$ cat src/rtl/i281_pkg.sv
// Shared definitions for the i281 code loader: instruction layout, framing
// constants, FSM encoding and error codes.
package i281_pkg;

  localparam int INSTR_W    = 17;
  localparam int PAD_BIT    = 16;
  localparam int OPCODE_LSB = 12;
  localparam int RX_LSB     = 10;
  localparam int RY_LSB     = 8;
  localparam int IMM_LSB    = 0;

  localparam logic [7:0] SYNC_BYTE_DEF = 8'hA5;

  typedef enum logic [3:0] {
    ST_IDLE,
    ST_COUNT,
    ST_B0,
    ST_B1,
    ST_B2,
    ST_WRITE,
    ST_CHECK,
    ST_DONE,
    ST_ERROR
  } state_t;

  typedef enum logic [1:0] {
    ERR_NONE   = 2'd0,
    ERR_COUNT  = 2'd1,
    ERR_FORMAT = 2'd2,
    ERR_SUM    = 2'd3
  } err_t;

endpackage

$ cat src/rtl/i281_word_assembler.sv
// Packs three big-endian stream bytes into one 17-bit i281 instruction word
// and flags a malformed first byte (only bit 0 may be set).
module i281_word_assembler
  import i281_pkg::*;
(
  input  logic               clk,
  input  logic               reset,
  input  logic [7:0]         in_byte,
  input  logic               load_b0,
  input  logic               load_b1,
  output logic               fmt_ok,
  output logic [INSTR_W-1:0] word
);

  logic       b0_bit;
  logic [7:0] b1_q;

  assign fmt_ok = (in_byte[7:1] == 7'd0);

  always_ff @(posedge clk) begin
    if (reset) begin
      b0_bit <= 1'b0;
      b1_q   <= 8'd0;
    end else begin
      if (load_b0) b0_bit <= in_byte[0];
      if (load_b1) b1_q   <= in_byte;
    end
  end

  // The third byte is taken straight from the stream so the word is complete
  // on the cycle that byte is consumed.
  always_comb begin
    word                   = '0;
    word[PAD_BIT]          = b0_bit;
    word[OPCODE_LSB +: 4]  = b1_q[7:4];
    word[RX_LSB +: 2]      = b1_q[3:2];
    word[RY_LSB +: 2]      = b1_q[1:0];
    word[IMM_LSB +: 8]     = in_byte;
  end

endmodule

$ cat src/rtl/i281_code_loader.sv
// Framed byte-stream loader for i281 code memory. Valid/ready: a byte moves on
// any cycle with in_valid && in_ready; in_ready drops only during the write cycle.
module i281_code_loader
  import i281_pkg::*;
#(
  parameter logic [7:0] SYNC_BYTE = SYNC_BYTE_DEF,
  parameter int         WORDS     = 32,
  parameter int         ADDR_W    = 5,
  parameter int         BASE_ADDR = 16
) (
  input  logic               clk,
  input  logic               reset,
  input  logic [7:0]         in_data,
  input  logic               in_valid,
  output logic               in_ready,
  output logic               wr_en,
  output logic [ADDR_W-1:0]  wr_addr,
  output logic [INSTR_W-1:0] wr_data,
  output logic               cpu_hold,
  output logic               busy,
  output logic               done,
  output logic [1:0]         err,
  output state_t             dbg_state
);

  localparam int         CNT_W   = $clog2(WORDS + 1);
  localparam logic [7:0] WORDS_B = 8'(WORDS);

  state_t             state, state_nx;
  err_t               err_q;
  logic [CNT_W-1:0]   count, idx;
  logic [7:0]         csum;
  logic               consume, count_bad, last_word, is_sync;
  logic               load_b0, load_b1, fmt_ok;
  logic [INSTR_W-1:0] word;
  logic [CNT_W:0]     addr_sum;

  assign consume   = in_valid && in_ready;
  assign is_sync   = (in_data == SYNC_BYTE);
  assign count_bad = (in_data == 8'd0) || (in_data > WORDS_B);
  assign last_word = ((idx + CNT_W'(1)) == count);
  assign addr_sum  = (CNT_W+1)'(BASE_ADDR) + (CNT_W+1)'(idx);
  assign err       = err_q;
  assign dbg_state = state;

  i281_word_assembler u_asm (
    .clk     (clk),
    .reset   (reset),
    .in_byte (in_data),
    .load_b0 (load_b0),
    .load_b1 (load_b1),
    .fmt_ok  (fmt_ok),
    .word    (word)
  );

  always_comb begin
    state_nx = state;
    in_ready = 1'b1;
    wr_en    = 1'b0;
    busy     = 1'b1;
    cpu_hold = 1'b1;
    done     = 1'b0;
    load_b0  = 1'b0;
    load_b1  = 1'b0;
    case (state)
      ST_IDLE, ST_DONE, ST_ERROR: begin
        busy     = 1'b0;
        cpu_hold = (state == ST_ERROR);
        done     = (state == ST_DONE);
        if (consume && is_sync) state_nx = ST_COUNT;
      end
      ST_COUNT: if (consume) state_nx = count_bad ? ST_ERROR : ST_B0;
      ST_B0: begin
        load_b0 = consume;
        if (consume) state_nx = fmt_ok ? ST_B1 : ST_ERROR;
      end
      ST_B1: begin
        load_b1 = consume;
        if (consume) state_nx = ST_B2;
      end
      ST_B2: if (consume) state_nx = ST_WRITE;
      ST_WRITE: begin
        in_ready = 1'b0;
        wr_en    = 1'b1;
        state_nx = last_word ? ST_CHECK : ST_B0;
      end
      ST_CHECK: if (consume) state_nx = (in_data == csum) ? ST_DONE : ST_ERROR;
      default: state_nx = ST_IDLE;
    endcase
  end

  always_ff @(posedge clk) begin
    if (reset) begin
      state   <= ST_IDLE;
      err_q   <= ERR_NONE;
      count   <= '0;
      idx     <= '0;
      csum    <= 8'd0;
      wr_addr <= '0;
      wr_data <= '0;
    end else begin
      state <= state_nx;
      case (state)
        ST_IDLE, ST_DONE, ST_ERROR: if (consume && is_sync) err_q <= ERR_NONE;
        ST_COUNT: if (consume) begin
          if (count_bad) begin
            err_q <= ERR_COUNT;
          end else begin
            count <= in_data[CNT_W-1:0];
            idx   <= '0;
            csum  <= 8'd0;
          end
        end
        ST_B0: if (consume) begin
          csum <= csum ^ in_data;
          if (!fmt_ok) err_q <= ERR_FORMAT;
        end
        ST_B1: if (consume) csum <= csum ^ in_data;
        // Address and word are captured here so they stay stable after the write.
        ST_B2: if (consume) begin
          csum    <= csum ^ in_data;
          wr_addr <= ADDR_W'(addr_sum % (CNT_W+1)'(WORDS));
          wr_data <= word;
        end
        ST_WRITE: idx <= idx + CNT_W'(1);
        ST_CHECK: if (consume && (in_data != csum)) err_q <= ERR_SUM;
        default: ;
      endcase
    end
  end

endmodule

$ cat config.mk
export PLATFORM = asap7
export DESIGN_NAME = i281_code_loader
export DESIGN_NICKNAME = d
export VERILOG_FILES = /design/src/rtl/i281_pkg.sv /design/src/rtl/i281_word_assembler.sv /design/src/rtl/i281_code_loader.sv
export SDC_FILE = /design/constraint.sdc
export NUM_CORES = 1
export LEC_CHECK = 0
export ABC_AREA = 1
export BUFFER_PORTS_ARGS = -buffer_cell BUFx4_ASAP7_75t_R
export CAP_MARGIN = 30
export CORE_ASPECT_RATIO = 1.2
export CORE_MARGIN = 1.2
export CORE_UTILIZATION = 38
export CORNER = BC
export CTS_BUF_LIST = BUFx4_ASAP7_75t_R BUFx8_ASAP7_75t_R
export DETAILED_ROUTE_END_ITERATION = 10
export HOLD_SLACK_MARGIN = 12.0
export PLACE_DENSITY = 0.55
export SYNTH_ARGS = -nofsm -noshare
export SYNTH_HDL_FRONTEND = slang
export SYNTH_HIERARCHICAL = 1
export SYNTH_MINIMUM_KEEP_SIZE = 0
export SYNTH_SLANG_ARGS = --single-unit
$ cat constraint.sdc
# times in ps, capacitances in fF
create_clock -name clk -period 350 [get_ports clk]
set_input_delay 70 -clock clk [delete_from_list [all_inputs] [get_ports clk]]
set_output_delay 70 -clock clk [all_outputs]
set_load 5 [all_outputs]
Word-level counts from Yosys, hierarchy flattened
Cells that the tools add are included.
{"block": "classes", "order_cmp": 1, "bitwise_logic": 2, "n_addsub": 2, "n_reduce_logical": 18, "n_mux": 32, "eq_ne": 23}
{"operator": "two-way mux 4 bit", "count": 9}
{"operator": "case mux 4 bit (7 select lines)", "count": 1}
{"operator": "two-way mux 8 bit", "count": 3}
{"operator": "!= test 2 bit, second input constant", "count": 10}
{"operator": "equality test 4 x 3 -> 1 bit, second input constant", "count": 4}
{"operator": "case mux 8 bit (2 select lines)", "count": 1}
{"operator": "two-way mux 2 bit", "count": 6}
{"operator": "two-way mux 6 bit", "count": 2}
{"operator": "case mux 6 bit (2 select lines)", "count": 1}
{"operator": "equality test 4 x 2 -> 1 bit, second input constant", "count": 2}
{"operator": "equality test 8 bit", "count": 1}
{"operator": "equality test 8 bit, second input constant", "count": 1}
{"operator": "greater-than comparator 8 x 6 -> 1 bit, second input constant", "count": 1}
{"operator": "zero test 8 bit", "count": 1}
{"operator": "!= test 8 bit", "count": 1}
{"operator": "case mux 2 bit (4 select lines)", "count": 1}
{"operator": "XOR 8 bit", "count": 1}
{"operator": "zero test 7 bit", "count": 1}
{"operator": "two-way mux 1 bit", "count": 7}
{"operator": "AND reduction 7 bit", "count": 1}
{"operator": "adder 6 x 1 -> 6 bit, second input constant", "count": 1}
{"operator": "equality test 6 bit", "count": 1}
{"operator": "AND reduction 3 bit", "count": 2}
{"operator": "AND reduction 6 bit", "count": 1}
{"operator": "14 further kinds", "count": 18}
{"block": "totals", "register_bits": 57, "wordCells": 87, "output_inout_bits": 33}

Logic depth before layout (Yosys ltp)
Gate-level depths: netlist of run 1.
{"block": "depth", "depth_word": 6, "depth_mapped": 11, "depth_no_buf": 10}

Cells and area by module
The synthesis of run 1 kept the hierarchy.
{"mod": "i281_code_loader", "cells_each": 361, "n_inst": 1, "seq_area_each_um2": 13.997, "area_per_inst_um2": 44.527}
{"mod": "i281_word_assembler", "cells_each": 65, "n_inst": 1, "seq_area_each_um2": 2.624, "area_per_inst_um2": 8.617}

Worst setup path after synthesis of run 1
Ideal clock, no wire load.
{"block": "synth_path", "path_type": "register to output", "start": "register state[2] (netlist: dbg_state[2])", "end": "output in_ready", "arrival_ps": 157.9, "stages_incl_launch_ff": 6, "path_slack_ps": 122.1, "required_ps": 280.0, "cell_sequence": "DFFHQNx1 > INVx2 > NAND2x2 > NOR2x2 > BUFx2 > INVx1"}
{"block": "synth_via", "elab_chain_len": 2}
{"item": "start, declared", "line_no": "i281_code_loader.sv:29", "text": "state_t state, state_nx;"}
{"item": "start signal, assigned", "line_no": "i281_code_loader.sv:102", "text": "state <= state_nx;"}
{"item": "equality test 4 x 3 -> 1 bit", "line_no": "i281_code_loader.sv:65", "text": "case (state)"}
{"item": "two-way mux 1 bit", "line_no": "i281_code_loader.sv:65"}
{"item": "end, declared", "line_no": "i281_code_loader.sv:15", "text": "output logic in_ready,"}
Every way passes these cells.

Final worst setup path of run 1
{"block": "layout_path", "start": "register state[1] (netlist: dbg_state[1])", "end": "output busy"}
{"block": "layout_via", "elab_chain_len": 3}
{"item": "equality test 4 bit (tied with other cells)", "line_no": "i281_code_loader.sv:65"}
{"item": "OR reduction 3 bit *", "line_no": "i281_code_loader.sv:65"}
{"item": "two-way mux 1 bit *", "line_no": "i281_code_loader.sv:65"}
{"item": "end, declared", "line_no": "i281_code_loader.sv:20", "text": "output logic busy,"}
Mark *: on every way between the ends. The rest lies on a longest branch, timed or not.

==> metrics.cfg, run 1 <==
[run_status]
status = finished clean

[critical_path]
crit_family = flip-flops
crit_path_end_kind = output pin
worstPathArrival_ps = 201
slowest_stage = DFFHQNx1
crit_chain = NOR2x1 -> NAND2x2 -> NAND2x2 -> INVx1 -> BUFx4
slowest_delay_ps = 65
critPathKind = reg2out
crit_buf_inv = 2
worstSetupStartpointType = register
cp.required_ps = 280
cp_max_fo = 7
crit_top_cell = NAND2x2

[timing]
post-route-period-util_pct = 77.51
max_slew_margin_pct = 63.90
tightest_slew_ps = 115.5
setup_viol = 0
max_clock_freq_ghz = 3.686
finalSetupTns_ps = 0
drv_slew = 0
layout_min_cycle_time_ps = 271.3
finalClockSkew_ps = 3.018
grt_setup_unrepaired = false
report.final.hold_viol_count = 0

[min_path]
min_path_type = reg2reg

[clock_network]
clk_pin_slew_worst_paths_ps = 16
cts_root_buf = BUFx4
clock_latency_ps = 46
postCtsSetupBuffers = 0
cts_buffer_depth = 2
hold_buffers = 0
cts_resized = 0
numCtsBuffers = 9
h-tree-depth = 3
clock_sinks = 57
cts_tree = built

[global_routing]
grt_max_degree = 39
grt_pass1_vias = 3189
grt_use_total_pct = 6.039
overflow = 0
grt_pass1_wl_mm = 1.557

[routing]
route.detailed.drc = 0
postRouteAntennaNets = 0
firstDrtPassIters = 3
routed_wl_um = 957
vias = 3312
drtIter0Drc = 30
wire_per_inst_um = 1.731
viasPerCell = 5.989

[cells_and_area]
drive_gt1_share_pct = 46.41
diodes = 0
finish.utilization_pct = 43.64
fillers = 744
synthToLayoutAreaGrowth_pct = 11.99
finish.net_count = 465

[placed_design]
gp_congestion = 0.5232
port_buffers = 43
place_hpwl_um = 718.8

[yosys]
synth_cell_type_count = 29
synth_warnings = 33
synth_top_area_share_pct = 31.28
synth_area_leaders = DFFHQNx1, OA21x2, NOR2x2, OAI21x1, INVx1
ys_async_sr_fraction_pct = 0
yosysMostFrequentCell = INVx1
ys_top_cells_by_count = INVx1, OA21x2, DFFHQNx1
syn_nets = 437
synth-seq-cells = 57
seq_area_frac_synth_pct = 31.28
yosys.area.top_type = DFFHQNx1
postSynthCellCount = 426
avgSynthCellArea_um2 = 0.1248
synthFlopType = DFFHQNx1
syn_area_um2 = 53.14

[job]
maxCapViolations = 0

[power_and_ir_drop]
clockPowerShare_pct = 18.2
p_switching_uw = 422.8
intPower_uw = 628.4
seqPwrFrac_pct = 32.2
power_density_mw_per_mm2 = 17660
pwr-share-comb_pct = 49.7
p_leak_nw = 41.41
switching_share_pct = 40.22
vdd_drop_max_mv = 5.393

[die]
die_w_um = 13.20
dieArea_um2 = 202.6
row_count = 47
die_h_um = 15.35
io_pins = 44
core_area_um2 = 136.4
start_util_pct = 38.97

-- placed cells by master (no fill, tap or decap), drive strengths merged, types with 2 or more instances in the layout --
| master | Yosys | final |
|---|---|---|
| AO21 | 3 | 3 |
| NOR2 | 53 | 53 |
| AOI21 | 19 | 19 |
| NAND2 | 35 | 35 |
| NOR3 | 2 | 2 |
| AND2 | 13 | 13 |
| XNOR2 | 10 | 10 |
| OR3 | 3 | 3 |
| AND3 | 9 | 9 |
| BUF | 29 | 57 |
| NAND3 | 5 | 5 |
| OA21 | 63 | 63 |
| OAI21 | 25 | 25 |
| OA211 | 8 | 8 |
| DFFHQN | 57 | 57 |
| XOR2 | 17 | 17 |
| INV | 73 | 78 |
-- flip-flops by register name (all words and copies together) (netlist names) --
register,cells
idx,6
count,6
wr_addr,5
err,2
dbg_state,4
u_asm/b0_bit,1
csum,8
wr_data,17
u_asm/b1_q,8
-- stage by stage --
step	hold slack, ps	total power, mW	cell area [µm²]	instances	setup slack, ps
floorplan	37.41	0.7926	53.14	426	122.1
global placement	38.50	0.8727	57.90	537	107.8
detailed placement	38.61	0.8723	57.90	537	107.9
CTS	38.85	1.061	59.52	553	76.99
global route	39.76	1.087	59.52	553	70.15
finish	38.65	1.051	59.52	553	78.70
-- logic make-up (layout without fill, tap and decap cells) --
group | Yosys count | count (layout) | share of synthesized area, %
AND/OR/NAND/NOR | 121 | 121 | 24.42
XOR/XNOR | 27 | 27 | 8.148
buffers and inverters | 103 | 136 | 12.15
AO/OA/AOI/OAI | 118 | 118 | 24.01
flip-flops | 57 | 57 | 31.28
-- power by group through the flow --
stage               clock [mW]  sequential (mW)  combinational (mW)
global route             0.203            0.340               0.544
finish                   0.191            0.338               0.522
floorplan                    0            0.337               0.456
global placement             0            0.347               0.525
CTS                      0.196            0.339               0.526
detailed placement           0            0.348               0.524
-- final timing paths --
kind	slack, ps	cells past startpoint	startpoint	to
worst max-delay path	79	5	dbg_state[1]	busy
worst min-delay path	39	1	count[2]	count[2]
worst max register to register	116	8	dbg_state[0]	u_asm/b1_q[0]
worst min register to register	39	1	count[2]	count[2]
-- layout make-up --
class                   count  area [µm²]  share of cell area [%]
inverters                  74       3.820                   6.418
clock buffers              11       1.268                   2.131
well taps                  94       2.741                   4.606
multi-input cells         266       30.06                   50.51
flip-flops and latches     57       16.62                   27.93
clock inverters             5      0.3499                  0.5879
repair buffers             46       4.651                   7.815
-- routing by layer --
layer | share of wire [%] | track usage, % | up-vias | wire (µm)
M1 | - | - | 1381 | -
M2 | 43 | 13.08 | 1789 | 412
M3 | 49 | 12.28 | 110 | 469
M4 | 4.8 | 1.826 | 32 | 46
M5 | 3.0 | 2.054 | 0 | 29
M6 | 0 | 0 | 0 | 0
M7 | 0 | 0 | - | 0
-- worst reg2reg max path, stage delays in order (launching register included) --
cell        delay, ps
DFFHQNx1           61
INVx4              18
NAND2x2            10
NOR2x2             25
NOR2x2             25
AND2x2             46
CKINVDCx16         21
NOR2x2             13
NOR2x2              8
No activity file was read; power rests on OpenSTA's default activity.
==> run 2: changes to the inputs <==
ABC_AREA = 0   (was 1)
clock period = 270 ps   (was 350 ps; I/O delays follow)
==> metrics.cfg, run 2 <==
[placed_design]
dpl_worst_slack_ps = 25.22  ; -82.63 ps
dp.cells = 489  ; -8.9%
gp_congestion = 0.5191  ; -0.78%
port_buffers = 43  ; unchanged
place_hpwl_um = 707.2  ; -1.6%

[power_and_ir_drop]
intPower_uw = 870.3  ; +38%
power_density_mw_per_mm2 = 26410  ; +49%
vdd_drop_max_mv = 6.345  ; +18%
seqPwrFrac_pct = 32.2  ; about the same
clockPowerShare_pct = 17.0  ; -1.2 points
p_leak_nw = 37.60  ; -9.2%
p_switching_uw = 564.6  ; +34%
total_power_mw = 1.435  ; +36%
switching_share_pct = 39.35  ; -0.87 points
pwr-share-comb_pct = 50.8  ; +1.1 points

[timing]
setup_viol = 0  ; unchanged
finalClockSkew_ps = 2.524  ; -0.4933 ps
finalWorstSetupSlack_ps = 9.139  ; -69.56 ps
max_slew_margin_pct = 76.67  ; +13 points
finalSetupTns_ps = 0  ; unchanged
tightest_slew_ps = 74.66  ; -40.87 ps
grt_setup_unrepaired = false
drv_slew = 0  ; unchanged
max_clock_freq_ghz = 3.833
report.final.hold_viol_count = 0  ; unchanged
post-route-period-util_pct = 96.62
layout_min_cycle_time_ps = 260.9

[routing]
wire_per_inst_um = 1.884  ; +8.9%
m2Wirelength_um = 409  ; -0.73%
routed-wl-m4_um = 53  ; +15%
vias = 3226  ; -2.6%
firstDrtPassIters = 4  ; +1
viasPerCell = 6.338  ; +5.8%
m3_length_um = 471  ; +0.43%
route.detailed.drc = 0  ; unchanged
routed_wl_um = 959  ; +0.21%
drtIter0Drc = 58  ; +93%
postRouteAntennaNets = 0  ; unchanged

[critical_path]
worstPathArrival_ps = 207  ; +6 ps
slowest_stage = DFFHQNx2
crit_family = buffers and inverters
crit_chain = INVx2 -> OR4x1 -> BUFx3 -> BUFx4
slowest_delay_ps = 56  ; -9 ps
critPathKind = reg2out
worstSetupStartpointType = register
crit_path_end_kind = output pin
cp_max_fo = 10  ; +3
cp.required_ps = 216  ; -64 ps
crit_buf_inv = 3  ; +1

[global_routing]
grt-busiest-layer = M2
grt_use_total_pct = 6.403  ; +0.36 points
overflow = 0  ; unchanged
global_route.usage.m2_pct = 14.38  ; +1.3 points
m3_usage_pct = 12.49  ; +0.21 points
grt_max_degree = 25  ; -36%
grt_pass1_wl_mm = 1.499  ; -3.7%
grt_pass1_vias = 2945  ; -7.7%
grt_use_m4_pct = 2.227  ; +0.40 points

[die]
core_area_um2 = 120.0  ; -12%
row_count = 44  ; -6.4%
die_w_um = 12.55  ; -4.9%
dieArea_um2 = 182.9  ; -9.7%
io_pins = 44  ; unchanged
start_util_pct = 39.14  ; +0.16 points
die_h_um = 14.58  ; -5.1%

[yosys]
syn_nets = 388  ; -11%
postSynthCellCount = 377  ; -12%
yosysMostFrequentCell = DFFHQNx1
synth_area_leaders = DFFHQNx1, OA211x2, NAND2x1, OR3x1, INVx1
synth-seq-cells = 57  ; unchanged
yosys.area.top_type = DFFHQNx1
seq_area_frac_synth_pct = 35.40  ; +4.1 points
synth_warnings = 33  ; unchanged
synth_cell_type_count = 39  ; +34%
ys_async_sr_fraction_pct = 0  ; unchanged
syn_area_um2 = 46.95  ; -12%
synth_top_area_share_pct = 35.40  ; +4.1 points
synthFlopType = DFFHQNx1
avgSynthCellArea_um2 = 0.1245  ; -0.18%
ys_top_cells_by_count = DFFHQNx1, INVx1, OA211x2

[cells_and_area]
finish.net_count = 428  ; -8.0%
diodes = 0  ; unchanged
largest-register = wr_data
most-common-layout-cells = BUFx4, DFFHQNx1, INVx1
finish.utilization_pct = 45.30  ; +1.7 points
fin_cells = 509  ; -8.0%
synthToLayoutAreaGrowth_pct = 15.74
largest_register_ffs = 17  ; unchanged
drive_gt1_share_pct = 40.62  ; -5.8 points
reg_top3 = wr_data x17, csum x8, u_asm/b1_q x8

[job]
maxCapViolations = 0  ; unchanged

[clock_network]
hold_buffers = 0  ; unchanged
cts_buffer_depth = 2  ; unchanged
cts_tree = built
h-tree-depth = 3  ; unchanged
cts_root_buf = BUFx4
clock_latency_ps = 45  ; about the same
clock_sinks = 57  ; unchanged
clk_pin_slew_worst_paths_ps = 15  ; about the same
numCtsBuffers = 9  ; unchanged

[run_status]
status = finished clean

[min_path]
min_path_type = in2reg

[run 2: cell types whose count changed in the layout (fill, tap and decap cells not counted), moves of 19 or more]
cell / delta
OA21x2: -55
OA211x2: +28
OR3x1: +26
NOR2x2: -23
OAI21x1: -22
NOR2x1: -19
[run 2: path summary, 6_finish.rpt]
kind | startpoint | endpoint | slack (ps) | cells after the start
worst max register to register | dbg_state[3] | err[1] | 45 | 7
worst min register to register | err[0] | err[0] | 42 | 1
worst min-delay path | reset | u_asm/b0_bit | 31 | 2
worst max-delay path | dbg_state[3] | in_ready | 9 | 4
[run 2: layer usage]
metal | up-vias | share of wire [%]
M7 | - | 0
M5 | 0 | 2.5
M4 | 29 | 5.5
M2 | 1731 | 43
M3 | 119 | 49
M6 | 0 | 0
M1 | 1347 | -
[run 2: area by class of cell]
type	instances	area [µm²]
Fill cell	646	65.62
Multi-Input combinational cell	234	25.00
Sequential cell	57	16.68
Timing Repair Buffer	60	5.992
Tap cell	88	2.566
Inverter	55	2.537
Clock buffer	12	1.371
Clock inverter	3	0.1895
[run 2: worst reg2reg max path: cells and delay by family, from the launching register on]
kind                     cells  stage delay, ps
adder cells (fa/ha/maj)      1              18
flip-flops                   1              57
AO/OA/AOI/OAI                3              61
AND/OR/NAND/NOR              2              60
buffers and inverters        1              22
[run 2: logic make-up (layout without fill, tap and decap cells)]
| group | after synthesis | count (layout) | synth area share, % |
|---|---|---|---|
| AOI/OAI and AO/OA | 86 | 86 | 20.84 |
| xor gates and xnor gates | 17 | 17 | 5.870 |
| adders and majority gates | 1 | 1 | 0.2795 |
| buffers and inverters | 86 | 130 | 11.34 |
| DFF | 57 | 57 | 35.40 |
| and+or+nand+nor | 130 | 130 | 26.27 |
[run 2: per-stage QoR]
stage,hold slack (ps),cell area [µm²]
2_1_floorplan,39.07,46.95
3_3_place_gp,40.74,52.28
3_5_place_dp,41.05,52.28
4_1_cts,30.34,53.96
5_1_grt,29.34,54.34
6_report,31.44,54.34
[run 2: power by group through the flow]
| stage | Combinational (mW) | Sequential (mW) | Clock (mW) |
|---|---|---|---|
| after floorplan | 0.589 | 0.448 | 0 |
| after global placement | 0.697 | 0.483 | 0 |
| after detailed placement | 0.699 | 0.482 | 0 |
| after CTS | 0.713 | 0.463 | 0.248 |
| after global routing | 0.756 | 0.466 | 0.259 |
| final | 0.729 | 0.463 | 0.244 |
[run 2: timing repair]
| item | in CTS | in global routing |
|---|---|---|
| setup endpoints to repair | 1 | 1 |
| hold endpoints to repair | 0 | 0 |
| setup buffers | 1 | 4 |
| gates cloned | 0 | 0 |
| gates resized for setup | 2 | 2 |
| pin swaps | 0 | 0 |
==> run 3: changes to the inputs <==
PLACE_DENSITY = not set   (was 0.55)
==> metrics.cfg, run 3 (same netlist as run 2, synthesis figures left out) <==
[power_and_ir_drop]
p_switching_uw = 554.6  ; -1.8%
power_density_mw_per_mm2 = 26040  ; -1.4%
p_leak_nw = 36.92  ; -1.8%
seqPwrFrac_pct = 32.8  ; +0.6 points
vdd_drop_max_mv = 7.719  ; +22%
clockPowerShare_pct = 17.4  ; +0.4 points
switching_share_pct = 39.36  ; about the same
pwr-share-comb_pct = 49.8  ; -1.0 points
intPower_uw = 854.5  ; -1.8%

[cells_and_area]
diodes = 0  ; unchanged
largest_register_ffs = 17  ; unchanged
most-common-layout-cells = DFFHQNx1, BUFx4, INVx1
reg_top3 = wr_data x17, csum x8, u_asm/b1_q x8
final_cell_area_um2 = 54.12  ; -0.40%
drive_gt1_share_pct = 39.90  ; -0.71 points
largest-register = wr_data
synthToLayoutAreaGrowth_pct = 15.28
fin_cells = 509  ; unchanged
final_common_cell = DFFHQNx1
finish.net_count = 427  ; -0.23%

[routing]
viasPerCell = 6.397  ; +0.93%
vias = 3256  ; +0.93%
firstDrtPassIters = 3  ; -1
routed_wl_um = 934  ; -2.6%
postRouteAntennaNets = 0  ; unchanged
wire_per_inst_um = 1.835  ; -2.6%
drtIter0Drc = 108  ; +86%
route.detailed.drc = 0  ; unchanged

[placed_design]
gp_congestion = 0.5342  ; +2.9%
place_hpwl_um = 693.1  ; -2.0%
dpl_worst_slack_ps = 12.75  ; -12.47 ps
dp.cells = 493  ; +0.82%
dpl_cell_area_um2 = 52.52  ; +0.45%
port_buffers = 43  ; unchanged

[timing]
setup_viol = 0  ; unchanged
tightest_slew_ps = 72.57  ; -2.088 ps
drv_slew = 0  ; unchanged
max_clock_freq_ghz = 3.871  ; +0.98%
finalSetupTns_ps = 0  ; unchanged
max_slew_margin_pct = 77.32  ; +0.65 points
grt_setup_unrepaired = false
finalClockSkew_ps = 2.475  ; -0.04968 ps
finalWorstSetupSlack_ps = 11.67  ; +2.533 ps
report.final.hold_viol_count = 0  ; unchanged
layout_min_cycle_time_ps = 258.3  ; -2.533 ps
post-route-period-util_pct = 95.68  ; -0.94 points

[critical_path]
crit_path_end_kind = output pin
r2r-end = count[1]
crit_end = in_ready
r2r-start = dbg_state[2]
critPathLaunch = dbg_state[2]
r2r_setup_slack_ps = 39  ; -6 ps
worstPathArrival_ps = 204  ; -3 ps
rr_worst_depth = 6  ; -1
critPathKind = reg2out
cp_max_fo = 12  ; +2
cp.required_ps = 216  ; about the same
worstSetupStartpointType = register

[clock_network]
h-tree-depth = 3  ; unchanged
cts_resized = 0  ; -2
postCtsSetupBuffers = 0  ; -1
clock_latency_ps = 45  ; about the same
cts_tree = built
numCtsBuffers = 9  ; unchanged
cts_buffer_depth = 2  ; unchanged
clk_pin_slew_worst_paths_ps = 15  ; about the same
hold_buffers = 0  ; unchanged
clock_sinks = 57  ; unchanged
cts_root_buf = BUFx4

[job]
maxCapViolations = 0  ; unchanged

[die]
core_area_um2 = 120.0  ; unchanged
die_h_um = 14.58  ; unchanged
dieArea_um2 = 182.9  ; unchanged
die_w_um = 12.55  ; unchanged
io_pins = 44  ; unchanged
start_util_pct = 39.14  ; unchanged
row_count = 44  ; unchanged

[global_routing]
overflow = 0  ; unchanged
grt_pass1_wl_mm = 1.515  ; +1.1%
grt_max_degree = 25  ; unchanged
grt_use_total_pct = 6.431  ; +0.028 points
grt_pass1_vias = 3053  ; +3.7%

[run_status]
status = finished clean

[min_path]
min_path_type = in2reg

==> run 3: worst min path at each step <==
stage,startpoint,endpoint,slack [ps],cells after the start
6_report,reset,u_asm/b0_bit,32,2
3_3_place_gp,err[0],err[0],41,1
2_1_floorplan,err[0],err[0],39,1
5_1_grt,reset,u_asm/b1_q[3],31,2
4_1_cts,reset,u_asm/b1_q[3],32,2
3_5_place_dp,err[0],err[0],41,1
==> run 3: worst max-delay path, stage by stage, from the launching register on <==
cell and delay, ps:
DFFHQNx1 64, OR4x1 40, BUFx3 25, BUFx4 27
==> run 3: routing by layer <==
layer	up-vias	GRT usage [%]	wire [µm]
M2	1753	14.47	393
M6	0	0	0
M1	1346	-	-
M4	35	2.036	58
M3	122	12.65	460
M5	0	2.029	21
M7	-	0	0
==> run 3: per-stage QoR <==
step / util, % / total power, mW / hold slack, ps
6_report: 45.11 / 1.409 / 32.16
5_1_grt: 45.11 / 1.457 / 31.34
4_1_cts: 45.10 / 1.416 / 32.03
3_5_place_dp: 43.78 / 1.177 / 41.21
3_3_place_gp: 43.78 / 1.177 / 41.12
2_1_floorplan: - / 1.037 / 39.07
==> run 3: final cells by class <==
type | count | area, µm²
Tap cell | 88 | 2.566
Fill cell | 643 | 65.84
Clock inverter | 3 | 0.1895
Inverter | 55 | 2.537
Sequential cell | 57 | 16.64
Multi-Input combinational cell | 234 | 25.00
Clock buffer | 13 | 1.400
Timing Repair Buffer | 59 | 5.788
==> run 3: power groups by stage <==
stage          registers, mW  clock network (mW)  logic (mW)
4_1_cts                0.461               0.248       0.707
3_3_place_gp           0.472                   0       0.705
5_1_grt                0.465               0.260       0.732
6_report               0.462               0.245       0.702
2_1_floorplan          0.448                   0       0.589
3_5_place_dp           0.472                   0       0.705
